**config.mk**
```make
export PLATFORM = ihp-sg13g2
export DESIGN_NAME = hd44780_textbuf
export DESIGN_NICKNAME = d
export VERILOG_FILES = /design/src/rtl/hd44780_pkg.sv /design/src/rtl/hd44780_textbuf_mem.sv /design/src/rtl/hd44780_textbuf.sv
export SDC_FILE = /design/constraint.sdc
export NUM_CORES = 1
export LEC_CHECK = 0
export ABC_AREA = 1
export BUFFER_PORTS_ARGS = -buffer_cell sg13g2_buf_4
export CORE_MARGIN = 17
export CORE_UTILIZATION = 31
export CTS_BUF_LIST = sg13g2_buf_16
export CTS_CLUSTER_SIZE = 4
export DETAILED_ROUTE_END_ITERATION = 8
export PLACE_DENSITY = 0.48
export SLEW_MARGIN = 25
export SYNTH_ARGS = -nofsm -noshare
export SYNTH_HDL_FRONTEND = slang
export SYNTH_HIERARCHICAL = 1
export SYNTH_SLANG_ARGS = --single-unit
```
**constraint.sdc**
```tcl
create_clock -name clk -period 5.4 [get_ports clk]
set_input_delay 1.08 -clock clk [delete_from_list [all_inputs] [get_ports clk]]
set_output_delay 1.08 -clock clk [all_outputs]
set_load 0.005 [all_outputs]
```
**src/rtl/hd44780_pkg.sv**
```systemverilog
// Shared constants for the HD44780 character path: control codes and
// the text buffer sequencer states.
package hd44780_pkg;

  localparam logic [7:0] CHR_BS       = 8'h08;
  localparam logic [7:0] CHR_LF       = 8'h0A;
  localparam logic [7:0] CHR_FF       = 8'h0C;
  localparam logic [7:0] CHR_CR       = 8'h0D;
  localparam logic [7:0] CHR_PRINT_LO = 8'h20;
  localparam logic [7:0] CHR_PRINT_HI = 8'h7E;

  typedef enum logic [1:0] {
    ST_IDLE   = 2'd0,
    ST_CLEAR  = 2'd1,
    ST_SCROLL = 2'd2
  } textbuf_state_e;

endpackage

```
**src/rtl/hd44780_textbuf_mem.sv**
```systemverilog
// Character store for the text buffer: one write port, a driver lookup
// port and a scroll source port, both reads combinational.
module hd44780_textbuf_mem #(
  parameter int         COLS = 16,
  parameter int         ROWS = 2,
  parameter logic [7:0] FILL = 8'h20,
  parameter int         IW   = $clog2(ROWS*COLS+1)
) (
  input  logic          clk,
  input  logic          rst,
  input  logic          we,
  input  logic [IW-1:0] waddr,
  input  logic [7:0]    wdata,
  input  logic [7:0]    raddr,
  output logic [7:0]    rdata,
  input  logic [IW-1:0] saddr,
  output logic [7:0]    sdata
);

  localparam int N = ROWS*COLS;

  logic [7:0] cells [N];

  generate
    for (genvar gi = 0; gi < N; gi++) begin : g_cell
      logic [7:0] cell_reg;
      always_ff @(posedge clk or posedge rst) begin
        if (rst)
          cell_reg <= FILL;
        else if (we && (32'(waddr) == gi))
          cell_reg <= wdata;
      end
      assign cells[gi] = cell_reg;
    end
  endgenerate

  // Out-of-range lookups read as blank so the driver can scan a full 8-bit space.
  always_comb begin
    rdata = FILL;
    sdata = FILL;
    for (int k = 0; k < N; k++) begin
      if (32'(raddr) == k) rdata = cells[k];
      if (32'(saddr) == k) sdata = cells[k];
    end
  end

endmodule

```
**src/rtl/hd44780_textbuf.sv**
```systemverilog
// Text frame buffer in front of the HD44780 driver: interprets a byte
// stream, manages the cursor, clear/scroll sweeps and redraw requests.
module hd44780_textbuf import hd44780_pkg::*; #(
  parameter int         COLS = 16,
  parameter int         ROWS = 2,
  parameter logic [7:0] FILL = 8'h20,
  localparam int        RW   = (ROWS > 1) ? $clog2(ROWS) : 1,
  localparam int        CW   = (COLS > 1) ? $clog2(COLS) : 1
) (
  input  logic          clk,
  input  logic          rst,
  input  logic          wr_valid,
  input  logic [7:0]    wr_char,
  output logic          wr_ready,
  input  logic [7:0]    idataaddr,
  output logic [7:0]    idata,
  input  logic          busy,
  output logic          trg,
  output logic [RW-1:0] cur_row,
  output logic [CW-1:0] cur_col
);

  localparam int N       = ROWS*COLS;
  localparam int IW      = $clog2(N+1);
  localparam int SRC_LIM = (ROWS-1)*COLS;

  textbuf_state_e state_reg, state_next;
  logic [RW-1:0]  row_reg, row_next;
  logic [CW-1:0]  col_reg, col_next;
  logic [IW-1:0]  i_reg, i_next;
  logic           dirty_reg, dirty_next;
  logic           trg_reg, trg_next;

  logic           mem_we;
  logic [IW-1:0]  mem_waddr;
  logic [7:0]     mem_wdata;
  logic [7:0]     src_data;
  logic [IW-1:0]  cur_idx;
  logic [IW-1:0]  src_idx;
  logic           last_col, last_row, last_cell;

  assign cur_idx   = IW'(32'(row_reg)*COLS + 32'(col_reg));
  assign src_idx   = IW'(32'(i_reg) + COLS);
  assign last_col  = (col_reg == CW'(COLS-1));
  assign last_row  = (row_reg == RW'(ROWS-1));
  assign last_cell = (i_reg == IW'(N-1));

  hd44780_textbuf_mem #(
    .COLS (COLS),
    .ROWS (ROWS),
    .FILL (FILL),
    .IW   (IW)
  ) u_mem (
    .clk   (clk),
    .rst   (rst),
    .we    (mem_we),
    .waddr (mem_waddr),
    .wdata (mem_wdata),
    .raddr (idataaddr),
    .rdata (idata),
    .saddr (src_idx),
    .sdata (src_data)
  );

  always_comb begin
    state_next = state_reg;
    row_next   = row_reg;
    col_next   = col_reg;
    i_next     = i_reg;
    dirty_next = dirty_reg;
    trg_next   = 1'b0;
    mem_we     = 1'b0;
    mem_waddr  = cur_idx;
    mem_wdata  = FILL;
    case (state_reg)
      ST_IDLE: begin
        // Holding off on trg_reg keeps requests apart until busy is seen afresh.
        trg_next = dirty_reg && !busy && !trg_reg;
        if (trg_next) dirty_next = 1'b0;
        if (wr_valid) begin
          if (wr_char >= CHR_PRINT_LO && wr_char <= CHR_PRINT_HI) begin
            mem_we     = 1'b1;
            mem_wdata  = wr_char;
            dirty_next = 1'b1;
            if (!last_col) begin
              col_next = col_reg + CW'(1);
            end else begin
              col_next = '0;
              if (!last_row) row_next = row_reg + RW'(1);
              else begin
                state_next = ST_SCROLL;
                i_next     = '0;
              end
            end
          end else begin
            case (wr_char)
              CHR_CR: col_next = '0;
              CHR_LF: begin
                col_next = '0;
                if (!last_row) row_next = row_reg + RW'(1);
                else begin
                  state_next = ST_SCROLL;
                  i_next     = '0;
                end
              end
              CHR_FF: begin
                row_next   = '0;
                col_next   = '0;
                state_next = ST_CLEAR;
                i_next     = '0;
              end
              CHR_BS: begin
                if (col_reg != '0) begin
                  col_next   = col_reg - CW'(1);
                  mem_we     = 1'b1;
                  mem_waddr  = cur_idx - IW'(1);
                  dirty_next = 1'b1;
                end
              end
              default: ;
            endcase
          end
        end
      end
      ST_CLEAR, ST_SCROLL: begin
        mem_we    = 1'b1;
        mem_waddr = i_reg;
        if (state_reg == ST_SCROLL && 32'(i_reg) < SRC_LIM) mem_wdata = src_data;
        if (last_cell) begin
          state_next = ST_IDLE;
          dirty_next = 1'b1;
          i_next     = '0;
        end else begin
          i_next = i_reg + IW'(1);
        end
      end
      default: state_next = ST_IDLE;
    endcase
  end

  always_ff @(posedge clk or posedge rst) begin
    if (rst) begin
      state_reg <= ST_IDLE;
      row_reg   <= '0;
      col_reg   <= '0;
      i_reg     <= '0;
      dirty_reg <= 1'b1;
      trg_reg   <= 1'b0;
    end else begin
      state_reg <= state_next;
      row_reg   <= row_next;
      col_reg   <= col_next;
      i_reg     <= i_next;
      dirty_reg <= dirty_next;
      trg_reg   <= trg_next;
    end
  end

  assign wr_ready = (state_reg == ST_IDLE);
  assign trg      = trg_reg;
  assign cur_row  = row_reg;
  assign cur_col  = col_reg;

endmodule

```
==> results of run 1 <==
-- power by group --
group / total, µW / switching [µW] / internal, µW
Sequential: 4010 / 528 / 3480
Clock: 3500 / 906 / 2600
Combinational: 1210 / 816 / 393
-- cell usage in the layout, fill, tap and decap left out, types with 39 or more instances in the layout --
master,n
dfrbpq_1,271
a22oi_1,197
nand2_2,39
nand2_1,438
o21ai_1,260
a21oi_1,66
inv_1,107
buf_16,97
nor2_1,77
buf_1,190
nand4_1,56
-- worst min-delay path by stage --
stage	end
final	trg
after global routing	trg
after CTS	trg
after detailed placement	trg
after global placement	trg
after floorplan	trg
-- per-layer routing --
layer,up-vias,global-route usage,part of all wire
Metal5,-,0.00452,0.022
Metal4,170,0.0142,0.10
Metal3,1003,0.201,0.48
Metal2,7315,0.239,0.40
Metal1,6875,-,-
-- synth_stat cells (all sizes together), types with 7 or more instances --
| cell type | number |
|---|---|
| a21oi | 67 |
| nand4 | 56 |
| buf | 72 |
| and2 | 12 |
| or4 | 13 |
| o21ai | 260 |
| nor2b | 27 |
| dfrbpq | 271 |
| a221oi | 7 |
| nand3 | 34 |
| nor3 | 13 |
| nand2 | 477 |
| a22oi | 197 |
| nand2b | 19 |
| inv | 131 |
| nor2 | 94 |
-- per-stage QoR --
stage | instance area (µm²) | hold WS [ns] | worst slack [ns] | instances
5_1_grt | 31900 | 0.292 | 0.945 | 2017
3_3_place_gp | 27500 | 0.262 | 1.16 | 1919
3_5_place_dp | 27500 | 0.274 | 1.14 | 1919
2_1_floorplan | 26300 | 0.249 | 1.76 | 1766
4_1_cts | 31900 | 0.273 | 1.14 | 2017
6_report | 31900 | 0.274 | 1.12 | 2017
-- cell type report --
cell class	instances	area share
Sequential cell	271	0.416
Multi-Input combinational cell	1292	0.363
Clock buffer	97	0.138
Timing Repair Buffer	225	0.0590
Inverter	131	0.0242
Clock inverter	1	0.000171
-- kinds of logic after synthesis --
kind of cell,after synthesis,share of synthesized area
buffers and inverters,203,0.0538
AOI/OAI and AO/OA,536,0.201
xor gates and xnor gates,4,0.00221
and+or+nand+nor,752,0.237
DFF,271,0.506
==> results.ini, run 1 <==
[detailed_routing]
drc=0
firstDrtPassIters=5
wl_metal2_um=37500
num_vias=15400
routed_via_density=7.62
wl_um=93700
metal4_length_um=9440
drtIter0Drc=1630
dr_wl_metal3_um=44700
ant_nets=0
wl_per_cell_um=46.5

[synthesis]
syn_area_um2=26300
syn_area_per_cell_um2=14.9
synth_fp_nets=1786
yosys_most_used_dff=dfrbpq_1
post-synth-top-area-cell=dfrbpq_1
yosysSeqAreaShare=0.506
synthCells=1766
synth.top_cell.area_share=0.506
synth_area_leaders=dfrbpq_1 (51%), nand2_1 (12%), o21ai_1 (9.0%)
yosysUniqueCellTypes=34
yosys_warnings=4
ys_ff_latch=271

[critical_path]
rr_endpoint=u_mem/g_cell[27].cell_reg[5]
critPathMaxFanout=8
crit_path_max_incr_delay_ns=0.19
start_kind=input port
cp_num_cells=34
reg2reg_slack_ns=1.65
cp_slowest_cell=nand3_1
crit_end=idata[5]
cp.required_ns=4.32
path_class=input port to output port
worstPathArrival_ns=3.20
rr_worst_depth=36
path_common_cell=nand2_2
critPathTopFamily=simple AND/OR/NAND/NOR gates
startpoint=idataaddr[5]
cp.buffers_inverters=6
reg2reg_from=i_reg[4]
crit_path_end_kind=output port

[sta]
rsz0062_at_grt=false
drv_slew=0
drv_fanout=1
setup_viol=0
tns_ns=0
hold_viol=0
worstMarginPinSlew_ns=0.605
period_needed_ns=4.28
slew_headroom=0.759
clock_skew_ns=0.0145
max_freq_mhz=234
fin_crit_sh=0.792

[floorplanning]
core_area_um2=83400
die_y_um=325
fp-row-count=76
start_util=0.315
dieArea_um2=106000
ios=35
nWellTaps=0
die_w_um=325

[layout]
n_antenna_cell=0
ff_latch_area_um2=13300
layout-drive-gt1-share=0.109
multi_input_area_um2=11600
area_growth_pct=21.5
num-nets-final=2026
final_core_util=0.382
n_fill_cell=5312
largest_reg_flops=256

[clocking]
clockBufferDepth=3
h-tree-depth=4
path_clk_slew_ns=0.02
ctsHoldBuffers=0
cts_tree=done
clock_sinks=271
clkLatencyLatePin_ns=0.33
cts-buffers-inserted=85
cts_root_buf=buf_16
cts_resized=0
cts_setup_buffers=0

[grt]
grt_pass1_vias=15000
overflow=0
grt_max_degree=17
grt_first_pass_wirelength_um=130000
grtUsageTotal=0.114
antenna_found_initial=0

[placed_design]
gp_congestion=0.643
io_buffers=34
dpl.hpwl_um=75300

[run]
max_cap_viol_count=0

[outcome]
violations=fanout limit
status=complete, but fails checks

[hold_path]
min_path_cells=1
min_path_type=register to register
min_from=dirty_reg

[pwr]
power_leakage_uw=3.41
powerDensity_nw_per_um2=273
power.total_uw=8720
ir_drop_mv=8.65

(Power assumes the default switching activity.)
==> run 2: changes to the inputs <==
==> constraint.sdc (replaced) <==
create_clock -name clk -period 3.5 [get_ports clk]
set_input_delay 0.7 -clock clk [delete_from_list [all_inputs] [get_ports clk]]
set_output_delay 0.7 -clock clk [all_outputs]
set_load 0.005 [all_outputs]
==> run 2 against run 1 <==
Effect of this change:
- critical path type unchanged
- utilization up 0.30 points
- clock power is 55% higher
- final cell count increased by 1.1%
- cell area up 0.80%
- register-to-register slack got worse by 1.3 ns
- non-clock buffer count up 22
- die area did not move
- sequential cell count did not move
- largest power group unchanged
- worst hold slack worse by 0.0044 ns
- highest routed layer unchanged
- total power increased by 54%
- the flow still finishes with violations (fanout limit)
==> results.ini, run 2 (synthesis results as in run 1) <==
[sta]
drv_slew=0  ; unchanged
worstMarginPinSlew_ns=0.547  ; -0.0582 ns
period_needed_ns=3.29
hold_viol=0  ; unchanged
clock_skew_ns=0.00798  ; -0.00648 ns
slew_headroom=0.782  ; +0.0232
tns_ns=0  ; unchanged
max_freq_mhz=304
holdWs_ns=0.270  ; -0.00443 ns
setup_viol=0  ; unchanged
fin_crit_sh=0.940
rsz0062_at_grt=false
drv_fanout=1  ; unchanged

[detailed_routing]
firstDrtPassIters=7  ; +2
drc=0  ; unchanged
drtIter0Drc=1604  ; -1.6%
routed_via_density=7.61  ; about the same
wl_per_cell_um=46.4  ; -0.16%
num_vias=15500  ; +1.0%
ant_nets=0  ; unchanged
wl_um=94600  ; +0.93%

[layout]
n_antenna_cell=0  ; unchanged
layout-drive-gt1-share=0.120  ; +0.0111
num-nets-final=2048  ; +1.1%
area_growth_pct=22.5
n_fill_cell=5260  ; -0.98%
ff_latch_area_um2=13300  ; unchanged
final_common_cell=nand2_1
largest_reg_flops=256  ; unchanged
final_core_util=0.385  ; +0.00305
multi_input_area_um2=11600  ; unchanged
layout_common_cells=nand2_1 (438), dfrbpq_1 (271), o21ai_1 (260), a22oi_1 (197), buf_1 (187)

[floorplanning]
nWellTaps=0  ; unchanged
die_w_um=325  ; unchanged
ios=35  ; unchanged
fp-row-count=76  ; unchanged
die_y_um=325  ; unchanged
dieArea_um2=106000  ; unchanged
start_util=0.315  ; unchanged
core_area_um2=83400  ; unchanged

[grt]
grt_first_pass_wirelength_um=130000  ; +0.12%
grt_max_degree=17  ; unchanged
grtUsageTotal=0.115  ; +0.00100
grtUsagemetal4=0.0183  ; +0.00414
grt_pass1_vias=15000  ; +0.37%
grt.busiest_layer=Metal2
overflow=0  ; unchanged
grt_util_metal3=0.198  ; -0.00260
grtUsagemetal2=0.238  ; -0.00149
antenna_found_initial=0  ; unchanged

[outcome]
violations=fanout limit
status=complete, but fails checks

[clocking]
cts_tree=done
clock_sinks=271  ; unchanged
cts-buffers-inserted=85  ; unchanged
clockBufferDepth=3  ; unchanged
cts_root_buf=buf_16
clkLatencyLatePin_ns=0.32  ; about the same
h-tree-depth=4  ; unchanged
cts_setup_buffers=0  ; unchanged
path_clk_slew_ns=0.02  ; about the same

[pwr]
powerDensity_nw_per_um2=419  ; +53%
ir_drop_mv=17.4  ; +100%
power_leakage_uw=3.41  ; about the same

[placed_design]
dpl.hpwl_um=75500  ; +0.30%
io_buffers=34  ; unchanged
gp_congestion=0.660  ; +2.6%

[run]
max_cap_viol_count=0  ; unchanged

[critical_path]
path_common_cell=nand2_2
rr_endpoint=u_mem/g_cell[10].cell_reg[5]
reg2reg_from=i_reg[4]
crit_path_end_kind=output port
cp_slowest_cell=buf_2
worstPathArrival_ns=2.59  ; -0.61 ns
cp.required_ns=2.80  ; -1.52 ns
crit_path_max_incr_delay_ns=0.14  ; -0.05 ns
path_class=input port to output port
critPathMaxFanout=8  ; unchanged
reg2reg_slack_ns=0.39  ; -1.26 ns
rr_worst_depth=36  ; unchanged
start_kind=input port
crit_end=idata[5]
startpoint=idataaddr[5]

[hold_path]
min_path_type=register to register

run 2: how the worst min path moves through the flow:
stage               from  depth (start not counted)  end  slack [ns]
2_1_floorplan  dirty_reg                          1  trg        0.25
3_3_place_gp   dirty_reg                          1  trg        0.27
4_1_cts        dirty_reg                          1  trg        0.27
6_report       dirty_reg                          1  trg        0.27
3_5_place_dp   dirty_reg                          1  trg        0.26
5_1_grt        dirty_reg                          1  trg        0.29
run 2: report_power, final:
group / switching (µW) / internal, µW / total [µW]
combinational: 1250 / 649 / 1900
clock: 1420 / 4010 / 5430
sequential: 773 / 5370 / 6150
total: 3450 / 10000 / 13500
run 2: metrics by stage:
stage,total power [µW],cell area [µm²],cells,worst slack [ns]
4_1_cts,13400,32200,2039,0.243
6_report,13500,32200,2039,0.210
5_1_grt,13900,32200,2039,0.0405
3_3_place_gp,8010,27700,1941,0.256
2_1_floorplan,6880,26300,1766,0.403
3_5_place_dp,8020,27700,1941,0.247
run 2: repair_timing:
| item | CTS | global route |
|---|---|---|
| endpoints found under the setup margin | 0 | 16 |
| hold buffers | 0 | 0 |
| resized for setup | 0 | 2 |
run 2: layout make-up:
class	instances	area share
clock inverter	1	0.000169
inverter	131	0.0240
timing repair buffer	247	0.0664
multi-input combinational	1292	0.360
clock buffer	97	0.137
sequential	271	0.413
run 2: layer usage:
metal,vias up,part of all wire,routed length [µm]
Metal3,1016,0.47,44800
Metal5,-,0.030,2800
Metal4,194,0.099,9370
Metal2,7396,0.40,37600
Metal1,6918,-,-
run 2: critical path: cells and delay by family:
family / cells / cell delay (ns)
AND/OR/NAND/NOR: 27 / 1.31
buffers and inverters: 6 / 0.52
AO/OA/AOI/OAI: 1 / 0.07
==> run 3: changes to the inputs <==
--- a/config.mk
+++ b/config.mk
@@ -12,7 +12,7 @@
 export CTS_BUF_LIST = sg13g2_buf_16
 export CTS_CLUSTER_SIZE = 4
 export DETAILED_ROUTE_END_ITERATION = 8
-export PLACE_DENSITY = 0.48
+export PLACE_DENSITY = 0.46
 export SLEW_MARGIN = 25
 export SYNTH_ARGS = -nofsm -noshare
 export SYNTH_HDL_FRONTEND = slang
==> constraint.sdc (replaced) <==
create_clock -name clk -period 3.71 [get_ports clk]
set_input_delay 0.742 -clock clk [delete_from_list [all_inputs] [get_ports clk]]
set_output_delay 0.742 -clock clk [all_outputs]
set_load 0.005 [all_outputs]
==> run 3 against run 2 <==
Effect of this change:
- the flow still finishes with violations (fanout limit)
- clock skew increased by 0.0038 ns
- sequential share of layout area increased by 0.23 points
- die area did not move
- utilization down 0.22 points
- critical path type unchanged
- via count shrank 1.1%
- total power fell by 5.7%
- clock power fell by 5.7%
- sequential cell count is the same
- worst setup slack gained 0.039 ns
- critical path depth rose by 1
- worst hold slack improved by 0.00082 ns
==> results.ini, run 3 (synthesis results as in run 1) <==
[outcome]
status=complete, but fails checks
violations=fanout limit

[sta]
period_needed_ns=3.46
fin_crit_sh=0.933
drv_fanout=1  ; unchanged
slew_headroom=0.767  ; -0.0151
holdWs_ns=0.270  ; +0.000821 ns
clock_skew_ns=0.0118  ; +0.00379 ns
worstMarginPinSlew_ns=0.585  ; +0.0378 ns
max_freq_mhz=289
tns_ns=0  ; unchanged
hold_viol=0  ; unchanged
rsz0062_at_grt=false
setup_viol=0  ; unchanged
worst_slack_ns=0.249  ; +0.0392 ns
drv_slew=0  ; unchanged

[critical_path]
cp.required_ns=2.97  ; +0.17 ns
path_common_cell=nand2_2
crit_path_max_incr_delay_ns=0.18  ; +0.04 ns
worstPathArrival_ns=2.72  ; +0.13 ns
cp_slowest_cell=buf_1
path_class=input port to output port
start_kind=input port
crit_path_end_kind=output port
critPathMaxFanout=8  ; unchanged

[layout]
n_antenna_cell=0  ; unchanged
area_growth_pct=21.8
final_common_cell=nand2_1
num-nets-final=2034  ; -0.68%
largest_reg_flops=256  ; unchanged
n_fill_cell=5282  ; +0.42%
layout_common_cells=nand2_1 (438), dfrbpq_1 (271), o21ai_1 (260), a22oi_1 (197), buf_1 (192)
layout-drive-gt1-share=0.112  ; -0.00855
final_core_util=0.383  ; -0.00215

[clocking]
ctsHoldBuffers=0  ; unchanged
clkLatencyLatePin_ns=0.32  ; about the same
clockBufferDepth=3  ; unchanged
cts_setup_buffers=0  ; unchanged
clock_sinks=271  ; unchanged
cts_resized=0  ; unchanged
cts-buffers-inserted=85  ; unchanged
cts_root_buf=buf_16
cts_tree=done
path_clk_slew_ns=0.02  ; about the same
h-tree-depth=4  ; unchanged

[detailed_routing]
drtIter0Drc=1811  ; +13%
wl_per_cell_um=47.1  ; +1.6%
ant_nets=0  ; unchanged
drc=0  ; unchanged
wl_um=95400  ; +0.93%
num_vias=15400  ; -1.1%
routed_via_density=7.58  ; -0.43%
firstDrtPassIters=5  ; -2

[floorplanning]
core_area_um2=83400  ; unchanged
ios=35  ; unchanged
dieArea_um2=106000  ; unchanged
die_w_um=325  ; unchanged
nWellTaps=0  ; unchanged
die_y_um=325  ; unchanged
start_util=0.315  ; unchanged
fp-row-count=76  ; unchanged

[grt]
grt_pass1_vias=14800  ; -1.3%
grt_max_degree=17  ; unchanged
overflow=0  ; unchanged
antenna_found_initial=0  ; unchanged
grtUsageTotal=0.116  ; +0.00131
grt_first_pass_wirelength_um=131000  ; +1.1%

[placed_design]
dp_slack_ns=0.251  ; +0.00406 ns
gp_congestion=0.663  ; +0.39%
dpl.hpwl_um=76400  ; +1.2%
io_buffers=34  ; unchanged

[pwr]
ir_drop_mv=6.40  ; -63%
powerDensity_nw_per_um2=397  ; -5.2%
power_leakage_uw=3.41  ; +0.14%

[run]
max_cap_viol_count=0  ; unchanged

[hold_path]
min_path_type=register to register

run 3: cell types whose count changed in the layout (fill, tap and decap cells not counted):
cell	delta
buf_2	-16
buf_1	+5
buf_8	-3
run 3: metal layers:
layer	global-route usage	wire length, µm	vias up
Metal5	0.00359	2260	-
Metal4	0.0132	8660	198
Metal3	0.205	45500	996
Metal1	-	-	6880
Metal2	0.246	39000	7277
run 3: final cells by class:
cell class / instances / area, µm² / area share
Sequential cell: 271 / 13300 / 0.415
Multi-Input combinational cell: 1292 / 11600 / 0.362
Clock buffer: 97 / 4400 / 0.138
Timing Repair Buffer: 233 / 1960 / 0.0612
Inverter: 131 / 773 / 0.0242
Clock inverter: 1 / 5.44 / 0.000170
run 3: final timing paths:
kind	startpoint	to	slack [ns]	depth (start not counted)
min	dirty_reg	trg	0.27	1
max	idataaddr[5]	idata[5]	0.25	35
min reg2reg	dirty_reg	trg	0.27	1
max in group asynchronous	rst	u_mem/g_cell[1].cell_reg[1]	1.99	6
max reg2reg	i_reg[4]	u_mem/g_cell[7].cell_reg[5]	0.45	32
min in group asynchronous	rst	u_mem/g_cell[20].cell_reg[6]	0.71	2
run 3: metrics by stage:
| stage | instances | instance area (µm²) | power [µW] |
|---|---|---|---|
| floorplan | 1766 | 26300 | 6490 |
| global placement | 1927 | 27600 | 7550 |
| detailed placement | 1927 | 27600 | 7550 |
| CTS | 2025 | 32000 | 12700 |
| global route | 2025 | 32000 | 13100 |
| finish | 2025 | 32000 | 12700 |
run 3: critical path: cells and delay by family:
kind | cells | cell delay [ns]
buffers and inverters | 3 | 0.34
and+or+nand+nor | 32 | 1.63
run 3: power breakdown:
part	internal, µW	switching (µW)	total [µW]
logic	581	1170	1750
registers	5070	762	5830
clock network	3780	1340	5120
